Note: the PDK is modified. The flow below ran on IHP SG13G2 with a modified .lib file, in which the cells' delays, pin capacitances and power were randomly rescaled. The results are therefore not those of the original IHP SG13G2. The other PDK files (.lef, .gds, wire RC) are unchanged.

`src/rtl/fetch_unit.sv`:
```
// Instruction fetch stage: holds the fetch PC, keeps one memory request in flight,
// and buffers returned instructions with their addresses in a small prefetch FIFO.
module fetch_unit #(
    parameter int unsigned        ADDR_W   = 16,
    parameter int unsigned        DEPTH    = 2,
    parameter logic [ADDR_W-1:0]  RESET_PC = '0
) (
    input  logic              I_clk,
    input  logic              I_reset,
    output logic              O_mem_req,
    output logic [ADDR_W-1:0] O_mem_addr,
    input  logic              I_mem_ready,
    input  logic [15:0]       I_mem_data,
    output logic [15:0]       O_instruction,
    output logic [ADDR_W-1:0] O_pc,
    output logic              O_valid,
    input  logic              I_next,
    input  logic              I_branch,
    input  logic [ADDR_W-1:0] I_branch_target
);
    localparam int unsigned   PW      = (DEPTH > 1) ? $clog2(DEPTH) : 1;
    localparam int unsigned   CW      = $clog2(DEPTH) + 1;
    localparam logic [CW-1:0] DEPTH_C = CW'(DEPTH);

    // ST_START is the post-reset state that raises the first request on the next edge.
    typedef enum logic [1:0] {ST_START, ST_IDLE, ST_FETCH, ST_DISCARD} state_t;

    state_t            state_q, state_d;
    logic              req_q, req_d;
    logic [ADDR_W-1:0] addr_q, addr_d;
    logic [ADDR_W-1:0] redir_q, redir_d;
    logic [15:0]       data_q [DEPTH];
    logic [ADDR_W-1:0] pc_q   [DEPTH];
    logic [PW-1:0]     rd_q, wr_q;
    logic [CW-1:0]     cnt_q, cnt_d;

    logic valid, complete, push, pop, flush;

    assign valid    = (cnt_q != '0);
    assign complete = req_q && I_mem_ready;

    always_comb begin
        state_d = state_q;
        req_d   = req_q;
        addr_d  = addr_q;
        redir_d = redir_q;
        push    = 1'b0;
        pop     = valid && I_next;
        flush   = 1'b0;
        if (I_branch) begin
            flush = 1'b1;
            pop   = 1'b0;
            if (!req_q || complete) begin
                addr_d  = I_branch_target;
                state_d = ST_FETCH;
                req_d   = 1'b1;
            end else begin
                // The in-flight request cannot be withdrawn; its data is dropped later.
                state_d = ST_DISCARD;
                redir_d = I_branch_target;
            end
        end else begin
            case (state_q)
                ST_START: begin
                    state_d = ST_FETCH;
                    req_d   = 1'b1;
                end
                ST_FETCH: begin
                    if (complete) begin
                        push   = 1'b1;
                        addr_d = addr_q + ADDR_W'(1);
                        if ((cnt_q + CW'(1) - CW'(pop)) >= DEPTH_C) begin
                            state_d = ST_IDLE;
                            req_d   = 1'b0;
                        end
                    end
                end
                ST_IDLE: begin
                    if ((cnt_q - CW'(pop)) < DEPTH_C) begin
                        state_d = ST_FETCH;
                        req_d   = 1'b1;
                    end
                end
                ST_DISCARD: begin
                    if (complete) begin
                        addr_d  = redir_q;
                        state_d = ST_FETCH;
                    end
                end
                default: state_d = ST_START;
            endcase
        end
        cnt_d = flush ? '0 : (cnt_q + CW'(push) - CW'(pop));
    end

    always_ff @(posedge I_clk or posedge I_reset) begin
        if (I_reset) begin
            state_q <= ST_START;
            req_q   <= 1'b0;
            addr_q  <= RESET_PC;
            redir_q <= RESET_PC;
        end else begin
            state_q <= state_d;
            req_q   <= req_d;
            addr_q  <= addr_d;
            redir_q <= redir_d;
        end
    end

    // Prefetch FIFO: entries carry the instruction word and the address it came from.
    always_ff @(posedge I_clk or posedge I_reset) begin
        if (I_reset) begin
            rd_q   <= '0;
            wr_q   <= '0;
            cnt_q  <= '0;
            data_q <= '{default: '0};
            pc_q   <= '{default: '0};
        end else if (flush) begin
            rd_q  <= '0;
            wr_q  <= '0;
            cnt_q <= '0;
        end else begin
            if (push) begin
                data_q[wr_q] <= I_mem_data;
                pc_q[wr_q]   <= addr_q;
                wr_q         <= wr_q + PW'(1);
            end
            if (pop) begin
                rd_q <= rd_q + PW'(1);
            end
            cnt_q <= cnt_d;
        end
    end

    a_no_push_when_full: assert property (@(posedge I_clk) disable iff (I_reset)
        !(push && cnt_q == DEPTH_C));

    assign O_mem_req     = req_q;
    assign O_mem_addr    = addr_q;
    assign O_valid       = valid;
    assign O_instruction = data_q[rd_q];
    assign O_pc          = pc_q[rd_q];
endmodule

```
`config.mk`:
```
export PLATFORM = ihp-sg13g2
export DESIGN_NAME = fetch_unit
export DESIGN_NICKNAME = d
export VERILOG_FILES = /design/src/rtl/fetch_unit.sv
export SDC_FILE = /design/constraint.sdc
export NUM_CORES = 1
export LEC_CHECK = 0
export BUFFER_PORTS_ARGS = -buffer_cell sg13g2_buf_2
export CORE_MARGIN = 35
export CORE_UTILIZATION = 45
export DETAILED_ROUTE_END_ITERATION = 10
export LIB_FILES = /design/modified/sg13g2_stdcell_typ_1p20V_25C.lib
export PLACE_DENSITY = 0.75
export SYNTH_ARGS = -nofsm -noshare
export SYNTH_HDL_FRONTEND = slang
export SYNTH_SLANG_ARGS = --single-unit
```
`constraint.sdc`:
```
create_clock -name I_clk -period 2 [get_ports I_clk]
set_input_delay 0 -clock I_clk [delete_from_list [all_inputs] [get_ports I_clk]]
set_output_delay 0 -clock I_clk [all_outputs]
set_load 0.02 [all_outputs]
```
`ihp-sg13g2_excerpts/config.mk`:
```
# From ihp-sg13g2/config.mk (excerpt)
# A value set with ?= is a default, which the design's own settings replace.
export DONT_USE_CELLS += \
sg13g2_lgcp_1 \
sg13g2_sighold \
sg13g2_slgcp_1 \
sg13g2_dfrbp_2
export MIN_ROUTING_LAYER    ?= Metal2
export MAX_ROUTING_LAYER    ?= Metal5
```
`ihp-sg13g2_excerpts/tech.lef`:
```
# From ihp-sg13g2/lef/sg13g2_tech.lef (excerpt)
LAYER Metal2
  TYPE ROUTING ;
  DIRECTION VERTICAL ;
  PITCH 0.48 ;
  WIDTH 0.20 ;
END Metal2
LAYER Metal3
  TYPE ROUTING ;
  DIRECTION HORIZONTAL ;
  PITCH 0.42 ;
  WIDTH 0.20 ;
END Metal3
LAYER Metal4
  TYPE ROUTING ;
  DIRECTION VERTICAL ;
  PITCH 0.48 ;
  WIDTH 0.20 ;
END Metal4
LAYER Metal5
  TYPE ROUTING ;
  DIRECTION HORIZONTAL ;
  PITCH 0.42 ;
  WIDTH 0.20 ;
END Metal5
# From ihp-sg13g2/lef/sg13g2_stdcell.lef (excerpt)
SITE CoreSite
  CLASS CORE ;
  SIZE 0.48 BY 3.78 ;
END CoreSite
```
`ihp-sg13g2_excerpts/setRC.tcl`:
```
# From ihp-sg13g2/setRC.tcl (excerpt)
# Resistance in kohm and capacitance in pF, per um of wire. Final timing uses extracted values instead.
set_layer_rc -layer Metal2 -resistance 2.53519E-03 -capacitance 1.69121E-04
set_layer_rc -layer Metal3 -resistance 1.54329E-03 -capacitance 1.82832E-04
set_layer_rc -layer Metal4 -resistance 6.31424E-04 -capacitance 1.66454E-04
set_layer_rc -layer Metal5 -resistance 6.84051E-04 -capacitance 8.57431E-05
set_wire_rc -signal -resistance 2.07259E-03 -capacitance 1.73072E-04
set_wire_rc -clock -resistance 2.48603E-03 -capacitance 1.44812E-04
```
`ihp-sg13g2_excerpts/modified/cells.lib`:
```
/* modified .lib: these are not the original PDK's values */
/* An excerpt, not the whole library; the values are the modified ones that the flow read. Cells:
   for some kinds of gate, the type with the most instances after synthesis (run 1). It also covers
   part of the worst setup path after synthesis (run 1). Delay tables are given for some arcs of
   that path, cut to the rows and columns near its slews and loads. The other tables are samples,
   cut to their first index points. Other cells, attributes and tables are omitted. */
/* /design/modified/sg13g2_stdcell_typ_1p20V_25C.lib (modified) */
library (sg13g2_stdcell_typ_1p20V_25C) {
  delay_model : table_lookup;
  capacitive_load_unit (1,pf);
  leakage_power_unit : "1pW";
  time_unit : "1ns";
  voltage_unit : "1V";
  nom_voltage : 1.2;
  power_lut_template (POWER_7x7ds1) {
    variable_1 : input_transition_time;
    variable_2 : total_output_net_capacitance;
  }
  lu_table_template (TIMING_DELAY_7x7ds1) {
    variable_1 : input_net_transition;
    variable_2 : total_output_net_capacitance;
  }
  power_lut_template (passive_POWER_7x1ds1) {
    variable_1 : input_transition_time;
  }
  cell (sg13g2_a21oi_1) {
    area : 9.072;
    cell_leakage_power : 48.0803;
    pin (Y) {
      direction : "output";
      function : "!((A1*A2)+B1)";
      timing () {
        related_pin : "A1";
        timing_sense : negative_unate;
        timing_type : combinational;
        cell_rise (TIMING_DELAY_7x7ds1) {
          index_1 ("0.0186, 0.0966");
          index_2 ("0.001, 0.0234, 0.039");
          values ( \
            "0.0440956, 0.167981, 0.252612", \
            "0.0682889, 0.198492, 0.283522" \
          );
        }
      }
      internal_power () {
        related_pin : "B1";
        rise_power (POWER_7x7ds1) {
          index_1 ("0.0186, 0.0966");
          index_2 ("0.001, 0.0234, 0.039");
          values ( \
            "0.00335127, 0.00401991, 0.00395823", \
            "0.00326244, 0.00364802, 0.00371979" \
          );
        }
      }
    }
    pin (A1) {
      direction : "input";
      capacitance : 0.00286322;
    }
    pin (A2) {
      direction : "input";
      capacitance : 0.00289702;
    }
    pin (B1) {
      direction : "input";
      capacitance : 0.00273438;
    }
  }
  cell (sg13g2_and3_1) {
    area : 12.7008;
    cell_leakage_power : 95.3303;
    pin (X) {
      direction : "output";
      function : "(A*B*C)";
      timing () {
        related_pin : "B";
        timing_sense : positive_unate;
        timing_type : combinational;
        cell_rise (TIMING_DELAY_7x7ds1) {
          index_1 ("0.0186, 0.0966");
          index_2 ("0.001, 0.0234");
          values ( \
            "0.148657, 0.261858", \
            "0.194671, 0.308953" \
          );
        }
      }
      timing () {
        related_pin : "C";
        timing_sense : positive_unate;
        timing_type : combinational;
        cell_rise (TIMING_DELAY_7x7ds1) {
          index_1 ("0.0186, 0.0966");
          index_2 ("0.001, 0.0234");
          values ( \
            "0.154449, 0.267486", \
            "0.198, 0.312017" \
          );
        }
      }
    }
    pin (A) {
      direction : "input";
      capacitance : 0.00207929;
    }
    pin (B) {
      direction : "input";
      capacitance : 0.00206182;
    }
    pin (C) {
      direction : "input";
      capacitance : 0.00206843;
    }
  }
  cell (sg13g2_and4_1) {
    area : 14.5152;
    pin (X) {
      direction : "output";
      function : "(A*B*C*D)";
      timing () {
        related_pin : "C";
        timing_sense : positive_unate;
        timing_type : combinational;
        cell_rise (TIMING_DELAY_7x7ds1) {
          index_1 ("0.0186, 0.0966");
          index_2 ("0.001, 0.0234");
          values ( \
            "0.203515, 0.328338", \
            "0.245977, 0.371233" \
          );
        }
      }
    }
    pin (A) {
      direction : "input";
      capacitance : 0.00194321;
    }
    pin (B) {
      direction : "input";
      capacitance : 0.00204655;
    }
    pin (C) {
      direction : "input";
      capacitance : 0.00204278;
    }
    pin (D) {
      direction : "input";
      capacitance : 0.0020493;
    }
  }
  cell (sg13g2_buf_1) {
    area : 7.2576;
    cell_leakage_power : 57.3648;
    pin (X) {
      direction : "output";
      function : "A";
    }
    pin (A) {
      direction : "input";
      capacitance : 0.00153911;
    }
  }
  cell (sg13g2_buf_2) {
    area : 9.072;
    pin (X) {
      direction : "output";
      function : "A";
      timing () {
        related_pin : "A";
        timing_sense : positive_unate;
        timing_type : combinational;
        cell_rise (TIMING_DELAY_7x7ds1) {
          index_1 ("0.0186, 0.0966, 0.174, 0.3294");
          index_2 ("0.001, 0.0468, 0.078");
          values ( \
            "0.0790563, 0.177945, 0.239653", \
            "0.131847, 0.232259, 0.2939", \
            "0.166004, 0.268505, 0.33024", \
            "0.215437, 0.323901, 0.384631" \
          );
        }
      }
    }
    pin (A) {
      direction : "input";
      capacitance : 0.0017811;
    }
  }
  cell (sg13g2_dfrbpq_1) {
    area : 48.9888;
    cell_leakage_power : 224.627;
    pin (Q) {
      direction : "output";
      function : "IQ";
      timing () {
        related_pin : "CLK";
        timing_sense : non_unate;
        timing_type : rising_edge;
        cell_rise (TIMING_DELAY_7x7ds1) {
          index_1 ("0.0186, 0.0966");
          index_2 ("0.001, 0.0234");
          values ( \
            "0.226652, 0.321256", \
            "0.28113, 0.376568" \
          );
        }
      }
    }
    pin (CLK) {
      direction : "input";
      capacitance : 0.00193878;
      internal_power () {
        rise_power (passive_POWER_7x1ds1) {
          index_1 ("0.0186, 0.0966");
          values ( \
            "0.0175644, 0.0169502" \
          );
        }
      }
    }
    pin (D) {
      direction : "input";
      capacitance : 0.000993734;
    }
    pin (RESET_B) {
      direction : "input";
      capacitance : 0.00356066;
    }
    ff (IQ,IQN) {
      clear : "RESET_B'";
      clocked_on : "CLK";
      next_state : "D";
    }
  }
  cell (sg13g2_inv_1) {
    area : 5.4432;
    cell_leakage_power : 30.2415;
    pin (Y) {
      direction : "output";
      function : "!(A)";
      timing () {
        related_pin : "A";
        timing_sense : negative_unate;
        timing_type : combinational;
        cell_rise (TIMING_DELAY_7x7ds1) {
          index_1 ("0.0186, 0.0966, 0.174");
          index_2 ("0.001, 0.0234");
          values ( \
            "0.0203591, 0.0840479", \
            "0.0394351, 0.126105", \
            "0.0489647, 0.15942" \
          );
        }
      }
    }
    pin (A) {
      direction : "input";
      capacitance : 0.00275275;
    }
  }
  cell (sg13g2_mux2_1) {
    area : 18.144;
    cell_leakage_power : 189.681;
    pin (X) {
      direction : "output";
      function : "(!S*A0)+(S*A1)";
      timing () {
        related_pin : "A0";
        timing_sense : positive_unate;
        timing_type : combinational;
        cell_rise (TIMING_DELAY_7x7ds1) {
          index_1 ("0.0186, 0.0966, 0.174");
          index_2 ("0.001, 0.0234, 0.039");
          values ( \
            "0.080873, 0.153164, 0.198604", \
            "0.117227, 0.189858, 0.235397", \
            "0.141965, 0.215511, 0.261196" \
          );
        }
      }
      internal_power () {
        related_pin : "S";
        rise_power (POWER_7x7ds1) {
          index_1 ("0.0186, 0.0966, 0.174");
          index_2 ("0.001, 0.0234");
          values ( \
            "0.0112552, 0.0117271", \
            "0.0111419, 0.0115899", \
            "0.0111032, 0.0114635" \
          );
        }
      }
    }
    pin (A0) {
      direction : "input";
      capacitance : 0.00236347;
    }
    pin (A1) {
      direction : "input";
      capacitance : 0.00245192;
    }
    pin (S) {
      direction : "input";
      capacitance : 0.00429276;
    }
  }
  cell (sg13g2_nand2_1) {
    area : 7.2576;
    cell_leakage_power : 49.5598;
    pin (Y) {
      direction : "output";
      function : "!(A*B)";
      timing () {
        related_pin : "A";
        timing_sense : negative_unate;
        timing_type : combinational;
        cell_rise (TIMING_DELAY_7x7ds1) {
          index_1 ("0.0186, 0.0966, 0.174");
          index_2 ("0.001, 0.0234, 0.039");
          values ( \
            "0.0274888, 0.105101, 0.157416", \
            "0.0528838, 0.156711, 0.210892", \
            "0.065557, 0.197603, 0.258255" \
          );
        }
      }
    }
    pin (A) {
      direction : "input";
      capacitance : 0.00268391;
    }
    pin (B) {
      direction : "input";
      capacitance : 0.00276965;
    }
  }
  cell (sg13g2_nor2_1) {
    area : 7.2576;
    cell_leakage_power : 53.9003;
    pin (Y) {
      direction : "output";
      function : "!(A+B)";
      timing () {
        related_pin : "A";
        timing_sense : negative_unate;
        timing_type : combinational;
        cell_rise (TIMING_DELAY_7x7ds1) {
          index_1 ("0.0186, 0.0966, 0.174");
          index_2 ("0.001, 0.0234, 0.039");
          values ( \
            "0.069214, 0.285313, 0.433448", \
            "0.108257, 0.336666, 0.4853", \
            "0.129472, 0.381473, 0.532003" \
          );
        }
      }
    }
    pin (A) {
      direction : "input";
      capacitance : 0.00212848;
    }
    pin (B) {
      direction : "input";
      capacitance : 0.00204334;
    }
  }
  cell (sg13g2_o21ai_1) {
    area : 9.072;
    cell_leakage_power : 64.5864;
    pin (Y) {
      direction : "output";
      function : "!((A1+A2)*B1)";
      timing () {
        related_pin : "A1";
        timing_sense : negative_unate;
        timing_type : combinational;
        cell_fall (TIMING_DELAY_7x7ds1) {
          index_1 ("0.0186, 0.0966");
          index_2 ("0.001, 0.0234, 0.039");
          values ( \
            "0.0797094, 0.24318, 0.354485", \
            "0.125925, 0.303675, 0.415784" \
          );
        }
      }
    }
    pin (A1) {
      direction : "input";
      capacitance : 0.00262981;
    }
    pin (A2) {
      direction : "input";
      capacitance : 0.00260567;
    }
    pin (B1) {
      direction : "input";
      capacitance : 0.00250351;
    }
  }
  cell (sg13g2_or2_1) {
    area : 9.072;
    cell_leakage_power : 81.5754;
    pin (X) {
      direction : "output";
      function : "(A+B)";
      timing () {
        related_pin : "A";
        timing_sense : positive_unate;
        timing_type : combinational;
        cell_rise (TIMING_DELAY_7x7ds1) {
          index_1 ("0.0186, 0.0966");
          index_2 ("0.001, 0.0234");
          values ( \
            "0.100896, 0.21899", \
            "0.167419, 0.28645" \
          );
        }
      }
    }
    pin (A) {
      direction : "input";
      capacitance : 0.00160469;
    }
    pin (B) {
      direction : "input";
      capacitance : 0.00149313;
    }
  }
  cell (sg13g2_xnor2_1) {
    area : 14.5152;
    cell_leakage_power : 173.343;
    pin (Y) {
      direction : "output";
      function : "!(A^B)";
      timing () {
        related_pin : "A";
        timing_sense : non_unate;
        timing_type : combinational;
        cell_rise (TIMING_DELAY_7x7ds1) {
          index_1 ("0.0186, 0.0966");
          index_2 ("0.001, 0.0234, 0.039");
          values ( \
            "0.0750666, 0.257253, 0.381359", \
            "0.113074, 0.301645, 0.426253" \
          );
        }
      }
    }
    pin (A) {
      direction : "input";
      capacitance : 0.00449743;
    }
    pin (B) {
      direction : "input";
      capacitance : 0.00407065;
    }
  }
}
```
The following results are with the modified .lib, not the original.
## Cells and area after synthesis (run 1), for the excerpt's cell types

Cells by type:

| cell type | count | area (um2) |
|---|---|---|
| mux2_1 | 113 | 2050.3 |
| dfrbpq_1 | 103 | 5045.8 |
| a21oi_1 | 25 | 226.8 |
| o21ai_1 | 24 | 217.7 |
| buf_1 | 21 | 152.4 |
| nor2_1 | 20 | 145.2 |
| buf_2 | 16 | 145.2 |
| nand2_1 | 13 | 94.3 |
| and3_1 | 9 | 114.3 |
| inv_1 | 9 | 49.0 |
| and4_1 | 4 | 58.1 |
| or2_1 | 3 | 27.2 |
| xnor2_1 | 2 | 29.0 |
| other types (17) | 79 | 1008.5 |
| total | 441 | 9363.9 |

## Worst setup path after synthesis (run 1), arc by arc

No wires, ideal clock.

- Path kind: register to register
- Clock arrival at the launching flip-flop: 0.0000 ns

Arc by arc:

| cell type | arc | edges | input slew (ns) | fanout | output load (pF) | cell delay (ns) |
|---|---|---|---|---|---|---|
| dfrbpq_1 | CLK -> Q | rise -> rise | 0.0000 | 2 | 0.0218 | 0.3014 |
| buf_2 | A -> X | rise -> rise | 0.1407 | 9 | 0.0214 | 0.1966 |
| and4_1 | C -> X | rise -> rise | 0.0825 | 2 | 0.0050 | 0.2610 |
| and3_1 | C -> X | rise -> rise | 0.0707 | 3 | 0.0067 | 0.2123 |
| and3_1 | C -> X | rise -> rise | 0.0710 | 1 | 0.0018 | 0.1878 |
| buf_2 | A -> X | rise -> rise | 0.0454 | 4 | 0.0100 | 0.1167 |
| and3_1 | B -> X | rise -> rise | 0.0472 | 1 | 0.0027 | 0.1742 |
| o21ai_1 | A1 -> Y | rise -> fall | 0.0494 | 1 | 0.0010 | 0.0980 |

- Arrival time: 1.5480 ns
- Required time: 1.8105 ns
- Setup slack: 0.2625 ns

The following results are with the modified .lib, not the original.
==> flow_summary.yaml, run 1 <==
synth:
  synth_top_area_cell: "dfrbpq_1"
  syn_inst: 441
  dominantRegCellSynth: "dfrbpq_1"
  syn-mean-instance-area_um2: 21.2
  synth_top_area_share: 0.539
  synth_commonest_cells: "113 x mux2_1, 103 x dfrbpq_1, 25 x a21oi_1"
  yosysMostFrequentCell: "mux2_1"
  synth_seq_area_share: 0.539
  syn-cell-area_um2: 9360
  ys_types: 30
  ys_ff_latch: 103
  yosysWarnings: 1
  ys_top_cells_by_area: "dfrbpq_1 54%, mux2_1 22%, buf_8 3.0%, a21oi_1 2.4%, o21ai_1 2.3%"
  synth_nets: 478
worst_setup_path:
  cpPeakStageDelay_ns: 0.39
  cp_data_arrival_time_ns: 1.95
  cp-end-kind: "register"
  start_kind: "register"
  worst_ep_required_time_ns: 2.16
  path_buf_inv: 1
  path_delay_family: "simple AND/OR/NAND/NOR gates"
  critical_path_class: "register to register"
  crit_chain: "nor2b_1 -> or2_1 -> buf_1 -> o21ai_1 -> o21ai_1"
  crit_path_top_delay_cell: "or2_1"
  path_max_fanout: 8
  crit_top_cell: "o21ai_1"
cts:
  clkLatencyLatePin_ns: 0.37
  cts_made_buffers: 17
  cts_sinks: 103
  clockBufferDepth: 2
  root_buffer: "buf_8"
  h-tree-depth: 4
  cts_tree: "built"
  clk_pin_slew_ns: 0.04
  post-cts-setup-buffer-count: 0
global_route:
  grt_remaining_overflow: 0
  grt_max_degree: 17
  grt_usage: 0.0535
  grt_pass1_vias: 4015
  grt_antenna_before_repair: 0
  grt_pass1_wl_um: 27800
layout:
  finalNetCount: 636
  syn_to_final_growth_pct: 22.5
  drive_gt1_frac: 0.213
  layoutNonFillerInstCount: 606
  nFillCells: 1021
  n_antenna_cell: 0
power:
  total_power_w: 0.0101
  p_int_w: 0.00879
  vdd_drop_max_uv: 7670
  p_comb_frac: 0.159
  power_frac_seq: 0.603
  power.leakage_nw: 434
  netSwitchingFraction: 0.129
  p_clk_frac: 0.237
  power.switching_w: 0.00130
  p_per_area_nw_per_um2: 881
drt:
  route.metal4.wl_um: 234
  drtIter0Drc: 128
  route.layer.metal2.wl_um: 9550
  wl_metal3_um: 8740
  ant_nets: 0
  vias_per_cell: 6.17
  drc_errors: 0
  wl_per_cell_um: 30.6
  wl_um: 18500
  highest_layer: "Metal4"
  num_vias: 3737
  first_pass_iters: 6
min_path:
  hp-class: "input port to register"
place:
  numPortBuffers: 86
  pre_cts_slack_ns: 0.223
  placedCellCount: 546
  gp_routability_congestion: 0.520
  dpl.hpwl_um: 14700
timing:
  drv_slew: 0
  fin_crit_ns: 1.80
  setup_viol: 0
  period_share: 0.900
  rsz0062_at_grt: "no"
  fin_ws_ns: 0.201
  skew_ns: 0.00566
  tightest_slew_ns: 0.491
  maxSlewHeadroom: 0.804
  final.setup.tns_ns: 0
  final_hold_viol_count: 0
  clock.fmax_mhz: 556
  drv_fanout: 1
floorplan:
  die_y_um: 214
  dieWidth_um: 214
  core_um2: 20100
  tapCellCount: 0
  rows: 37
  start_util: 0.465
  dieArea_um2: 45900
  pin_count: 87
status:
  status: "finished with violations"
  violations: "fanout limit"
job:
  max_cap_viol_count: 0
-- metal layers --
layer   vias up  track usage
Metal1     1951            -
Metal2     1738        0.126
Metal3       48       0.0915
Metal4        0            0
Metal5        -            0
-- registers in the layout, summed over array words and instances (netlist names), 2 cells and up --
register,cells
pc_q,32
state_q,2
redir_q,16
data_q,32
O_mem_addr,16
cnt_q,2
-- repair_timing --
item | CTS | global route
resized for setup | 0 | 0
endpoints found under the hold margin | 61 | 0
setup endpoints to repair | 0 | 0
hold buffers | 34 | 0
-- logic make-up after synthesis --
kind of cell              count (synthesis)  synth area share
AOI/OAI and AO/OA                        69            0.0746
and+or+nand+nor                          94            0.0942
muxes                                   113             0.219
buffers and inverters                    58            0.0672
xor gates and xnor gates                  4           0.00620
DFF                                     103             0.539
-- cell usage in the layout (no fill, tap or decap), types with 2 or more instances in the layout --
cell / instances
mux2_1: 113
buf_2: 108
dfrbpq_1: 103
buf_1: 55
dlygate4sd3_1: 34
a21oi_1: 25
o21ai_1: 24
nor2_1: 20
buf_16: 16
nor2b_1: 14
nand2_1: 13
nand3_1: 9
and3_1: 9
inv_1: 9
a22oi_1: 7
a221oi_1: 7
a21o_1: 6
and2_1: 5
nor3_1: 5
and4_1: 4
or2_1: 3
nand2b_1: 3
nor3_2: 2
nand4_1: 2
xnor2_1: 2
xor2_1: 2
-- worst reg2reg max path, stage by stage (launching register included) --
cell and delay, ns:
dfrbpq_1 0.33, nor2b_1 0.32, or2_1 0.39, buf_1 0.27, o21ai_1 0.18, o21ai_1 0.11
-- metrics by stage --
stage	cell area, um2	hold WS, ns	util
after floorplan	9360	0.151	-
after global placement	10100	0.229	0.501
after detailed placement	10100	0.235	0.501
after CTS	11500	0.0226	0.569
after global routing	11500	0.0604	0.569
final	11500	0.0384	0.569
-- worst paths after layout --
kind / start / end / slack [ns] / depth (start not counted)
max in group asynchronous: I_reset / redir_q[3] / 1.32 / 5
setup / recovery: O_mem_req / O_mem_addr[12] / 0.20 / 5
setup reg to reg: O_mem_req / O_mem_addr[12] / 0.20 / 5
hold reg to reg: data_q[22] / data_q[22] / 0.42 / 1
hold / removal: I_next / rd_q / 0.04 / 4
min in group asynchronous: I_reset / pc_q[10] / 0.20 / 3
-- power by group through the flow --
stage | clock network [W] | registers (W) | logic [W]
3_5_place_dp | 0 | 0.00615 | 0.00158
5_1_grt | 0.00250 | 0.00615 | 0.00174
3_3_place_gp | 0 | 0.00613 | 0.00156
4_1_cts | 0.00242 | 0.00610 | 0.00165
2_1_floorplan | 0 | 0.00609 | 0.00110
6_report | 0.00239 | 0.00609 | 0.00161
-- area by class of cell --
cell class,count,area [um2],share of cell area
timing repair buffer,188,1850,0.162
multi-input combinational,280,3690,0.322
clock buffer,26,831,0.0725
inverter,9,49.0,0.00427
sequential,103,5050,0.440
No activity file was read; power rests on OpenSTA's default activity.
==> run 2: changes to the inputs <==
==> constraint.sdc (replaced) <==
create_clock -name I_clk -period 1.9 [get_ports I_clk]
set_input_delay 0 -clock I_clk [delete_from_list [all_inputs] [get_ports I_clk]]
set_output_delay 0 -clock I_clk [all_outputs]
set_load 0.02 [all_outputs]
The following results are with the modified .lib, not the original.
==> run 2 against run 1 <==
  * Sequential share of layout area fell by 0.17 points
  * Largest power group unchanged
  * First-iteration DRC count fell by 13%
  * The run still ends with fanout limit unresolved
  * Wire length rose by 1.3%
  * Register-to-register slack got worse by 0.06 ns
  * Non-clock buffer count rose by 6
  * Flip-flop and latch count did not move
  * Critical path type unchanged
  * Fmax rose by 2.4%
  * Final cell count rose by 0.99%
  * Critical endpoint is now O_mem_addr[15]
  * Highest routed layer unchanged
==> flow_summary.yaml, run 2 (synthesis results as in run 1) <==
status:
  status: "finished with violations"
  violations: "fanout limit"
layout:
  most-common-layout-cells: "113 x mux2_1, 104 x buf_2, 103 x dfrbpq_1"
  drive_gt1_frac: 0.208
  reg_top3: "data_q: 32 flops, pc_q: 32 flops"
  design_area_um2: 11500
  finalNetCount: 642
  nFillCells: 1008
  final_common_cell: "mux2_1"
  syn_to_final_growth_pct: 22.9
  n_antenna_cell: 0
power:
  p_per_area_nw_per_um2: 925
  power.leakage_nw: 433
  power_frac_seq: 0.602
  power.switching_w: 0.00138
  vdd_drop_max_uv: 11400
  total_power_w: 0.0106
  p_clk_frac: 0.237
  netSwitchingFraction: 0.130
  p_comb_frac: 0.161
  p_int_w: 0.00927
cts:
  clockBufferDepth: 2
  clk_pin_slew_ns: 0.04
  h-tree-depth: 4
  cts_sinks: 103
  cts_tree: "built"
  clkLatencyLatePin_ns: 0.37
  root_buffer: "buf_8"
  cts_made_buffers: 17
  post-cts-setup-buffer-count: 0
place:
  numPortBuffers: 86
  gp_routability_congestion: 0.519
  placed_cell_area_um2: 10100
  dpl.hpwl_um: 14900
floorplan:
  pin_count: 87
  start_util: 0.465
  die_y_um: 214
  core_um2: 20100
  dieWidth_um: 214
  tapCellCount: 0
  rows: 37
  dieArea_um2: 45900
global_route:
  grt_antenna_before_repair: 0
  grt_busiest_layer: "Metal2"
  grt_pass1_wl_um: 28300
  gr-usage-metal3: 0.0920
  grt_usage: 0.0541
  metal2_usage: 0.128
  use_metal4: 0
  grt_max_degree: 17
  grt_pass1_vias: 4092
  grt_remaining_overflow: 0
drt:
  wl_per_cell_um: 30.7
  first_pass_iters: 4
  vias_per_cell: 6.23
  route.layer.metal2.wl_um: 9520
  drtIter0Drc: 112
  drc_errors: 0
  ant_nets: 0
  wl_um: 18800
  route.metal4.wl_um: 362
  num_vias: 3814
  wl_metal3_um: 8890
job:
  max_cap_viol_count: 0
worst_setup_path:
  cp-end-kind: "register"
  cpPeakStageDelay_ns: 0.40
  r2r_slack_ns: 0.14
  path_max_fanout: 8
  worst_ep_required_time_ns: 2.08
  cp_data_arrival_time_ns: 1.93
  worstReg2RegStart: "O_mem_addr[7]"
  crit_top_cell: "and3_1"
  path_buf_inv: 0
  crit_chain: "and4_1 -> and3_1 -> and3_1 -> and3_1 -> o21ai_1"
  crit_path_top_delay_cell: "dfrbpq_1"
  start_kind: "register"
  ff2ff_path_depth: 5
  critical_path_class: "register to register"
  path_delay_family: "simple AND/OR/NAND/NOR gates"
  worstReg2RegEnd: "O_mem_addr[15]"
  crit_path_start: "O_mem_addr[7]"
timing:
  fin_crit_ns: 1.76
  tightest_slew_ns: 0.428
  timing.hold.ws_ns: 0.0474
  skew_ns: 0.00466
  clock.fmax_mhz: 569
  maxSlewHeadroom: 0.829
  final.setup.tns_ns: 0
  drv_slew: 0
  drv_fanout: 1
  period_share: 0.924
  rsz0062_at_grt: "no"
  setup_viol: 0
  final_hold_viol_count: 0
min_path:
  hp-class: "input port to async pin"
## run 2: worst reg2reg max path, delay by kind of cell (launching register included)
| family | cells | stage delay, ns |
|---|---|---|
| AND/OR/NAND/NOR | 4 | 1.06 |
| flip-flops | 1 | 0.40 |
| AO/OA/AOI/OAI | 1 | 0.12 |
## run 2: area by class of cell
cell class,instances,area [um2],area share
timing repair buffer,194,1900,0.165
multi-input combinational,280,3690,0.321
inverter,9,49.0,0.00426
clock buffer,26,831,0.0722
sequential,103,5050,0.438
## run 2: metrics by stage
stage                     cells  utilization  setup WS, ns
after floorplan             441            -         0.163
after detailed placement    552        0.502         0.127
after global routing        612        0.572        0.0155
final                       612        0.572         0.144
after CTS                   612        0.571         0.102
after global placement      552        0.502         0.212
## run 2: per-layer routing
metal,vias to the layer above,part of all wire
Metal4,0,0.019
Metal2,1778,0.51
Metal3,67,0.47
Metal1,1969,-
Metal5,-,0
## run 2: what timing repair did
action	4_1_cts	5_1_grt
hold buffers	34	0
gates resized for setup	0	4
endpoints found under the hold margin	58	0
setup endpoints to repair	0	15
## run 2: worst max-delay path by stage
stage                     end  slack, ns  cells after the start
6_report       O_mem_addr[15]       0.14                      5
2_1_floorplan  O_mem_addr[15]       0.16                      7
3_5_place_dp         pc_q[21]       0.13                      6
4_1_cts              pc_q[19]       0.10                      6
5_1_grt            data_q[16]       0.02                      6
3_3_place_gp         pc_q[24]       0.21                      6
## run 2: power by group through the flow
stage / combinational (W) / clock (W) / sequential (W)
finish: 0.00171 / 0.00252 / 0.00641
detailed placement: 0.00168 / 0 / 0.00647
CTS: 0.00176 / 0.00256 / 0.00642
floorplan: 0.00115 / 0 / 0.00641
global route: 0.00187 / 0.00263 / 0.00647
global placement: 0.00166 / 0 / 0.00644
==> run 3: changes to the inputs <==
--- a/config.mk
+++ b/config.mk
@@ -6,7 +6,7 @@
 export NUM_CORES = 1
 export LEC_CHECK = 0
 export BUFFER_PORTS_ARGS = -buffer_cell sg13g2_buf_2
-export CORE_MARGIN = 35
+export CORE_MARGIN = 20
 export CORE_UTILIZATION = 45
 export DETAILED_ROUTE_END_ITERATION = 10
 export LIB_FILES = /design/modified/sg13g2_stdcell_typ_1p20V_25C.lib
The following results are with the modified .lib, not the original.
==> run 3 against run 2 <==
  * Fmax shrank 0.58%
  * Largest power group unchanged
  * Final cell count shrank 0.65%
  * Register-to-register slack is essentially flat
  * The flow still finishes with violations (fanout limit)
  * Largest cell class unchanged
  * Worst setup slack lost 0.010 ns
==> flow_summary.yaml, run 3 (synthesis results as in run 1) <==
status:
  status: "finished with violations"
  violations: "fanout limit"
drt:
  wl_metal3_um: 7920
  vias_per_cell: 6.13
  route.layer.metal2.wl_um: 9120
  wl_per_cell_um: 28.5
  route.metal4.wl_um: 297
  num_vias: 3730
  ant_nets: 0
  wl_um: 17300
  first_pass_iters: 4
  drtIter0Drc: 163
  drc_errors: 0
place:
  dpl.hpwl_um: 13300
  placedCellCount: 547
  placed_cell_area_um2: 10100
  numPortBuffers: 86
  gp_routability_congestion: 0.500
power:
  total_power_w: 0.0106
  netSwitchingFraction: 0.129
  power_frac_seq: 0.604
  p_comb_frac: 0.159
  p_int_w: 0.00927
  power.switching_w: 0.00137
  p_per_area_nw_per_um2: 925
  vdd_drop_max_uv: 7850
  power.leakage_nw: 431
  p_clk_frac: 0.238
timing:
  maxSlewHeadroom: 0.842
  final.setup.tns_ns: 0
  drv_slew: 0
  final_hold_viol_count: 0
  rsz0062_at_grt: "no"
  setup_viol: 0
  tightest_slew_ns: 0.397
  skew_ns: 0.00503
  fin_crit_ns: 1.77
  clock.fmax_mhz: 566
  drv_fanout: 1
  period_share: 0.930
worst_setup_path:
  worst_ep_required_time_ns: 2.08
  critical_path_class: "register to register"
  r2r_slack_ns: 0.13
  path_max_fanout: 7
  worstReg2RegEnd: "O_mem_addr[15]"
  worstReg2RegStart: "O_mem_addr[8]"
  cp_data_arrival_time_ns: 1.95
  start_kind: "register"
  cp-end-kind: "register"
  ff2ff_path_depth: 5
global_route:
  grt_remaining_overflow: 0
  grt_pass1_vias: 4069
  grt_pass1_wl_um: 27000
  grt_antenna_before_repair: 0
  grt_max_degree: 17
  grt_usage: 0.0695
min_path:
  hp-class: "input port to register"
  hp-start: "I_next"
  hold_path_end: "rd_q"
  hold_depth: 4
layout:
  final_common_cell: "mux2_1"
  reg_top3: "data_q: 32 flops, pc_q: 32 flops"
  most-common-layout-cells: "113 x mux2_1, 104 x buf_2, 102 x dfrbpq_1"
  finalNetCount: 638
  postLayoutCoreUtil: 0.571
  design_area_um2: 11500
  n_antenna_cell: 0
  drive_gt1_frac: 0.212
  syn_to_final_growth_pct: 22.8
  layoutNonFillerInstCount: 608
cts:
  post-cts-setup-buffer-count: 0
  root_buffer: "buf_8"
  cts_made_buffers: 17
  cts_sinks: 103
  clk_pin_slew_ns: 0.04
  clockBufferDepth: 2
  clkLatencyLatePin_ns: 0.37
  cts_tree: "built"
  h-tree-depth: 4
floorplan:
  core_um2: 20100
  pin_count: 87
  dieArea_um2: 33900
  rows: 37
  start_util: 0.465
  die_y_um: 184
  tapCellCount: 0
  dieWidth_um: 184
job:
  max_cap_viol_count: 0
==> run 3: changes by cell type in the layout (fill, tap and decap cells not counted), sizes merged <==
cell | before | now
buf | 186 | 181
dlygate4sd3 | 34 | 35
==> run 3: area by class of cell <==
class	count	area, um2
clock buffer	26	831
fill	1028	8640
inverter	9	49.0
multi-input combinational	280	3690
sequential	103	5050
timing repair buffer	190	1880
==> run 3: worst max-delay path by stage <==
stage                       start             end  cells past startpoint
floorplan           O_mem_addr[9]  O_mem_addr[15]                      7
global placement       state_q[0]      data_q[30]                      6
detailed placement     state_q[0]      data_q[31]                      6
CTS                    state_q[0]      data_q[31]                      6
global route           state_q[0]      data_q[18]                      6
finish              O_mem_addr[8]  O_mem_addr[15]                      5
==> run 3: power by group through the flow <==
stage	sequential (W)	clock [W]	combinational, W
3_5_place_dp	0.00648	0	0.00163
2_1_floorplan	0.00641	0	0.00115
5_1_grt	0.00648	0.00265	0.00181
6_report	0.00642	0.00253	0.00169
3_3_place_gp	0.00645	0	0.00161
4_1_cts	0.00642	0.00256	0.00171
==> run 3: per-layer routing <==
layer   GRT usage  part of all wire  up-vias
Metal3      0.112              0.46       69
Metal4          0             0.017        0
Metal5          0                 0        -
Metal1          -                 -     1965
Metal2      0.173              0.53     1696
==> run 3: timing repair <==
item	CTS	global route
resized for setup	0	7
endpoints found under the setup margin	0	40
hold buffers	35	0
endpoints found under the hold margin	58	0
==> run 3: metrics by stage <==
step	setup WS, ns	hold slack (ns)
after floorplan	0.163	0.151
after global placement	0.153	0.249
after detailed placement	0.100	0.253
after CTS	0.0483	0.0348
after global routing	0.00620	0.0412
final	0.133	0.0361
==> run 3: worst max-delay path: stages, from the launching register on <==
cell	delay [ns]
dfrbpq_1	0.38
and4_1	0.32
and3_1	0.25
and3_1	0.29
and3_1	0.23
o21ai_1	0.12
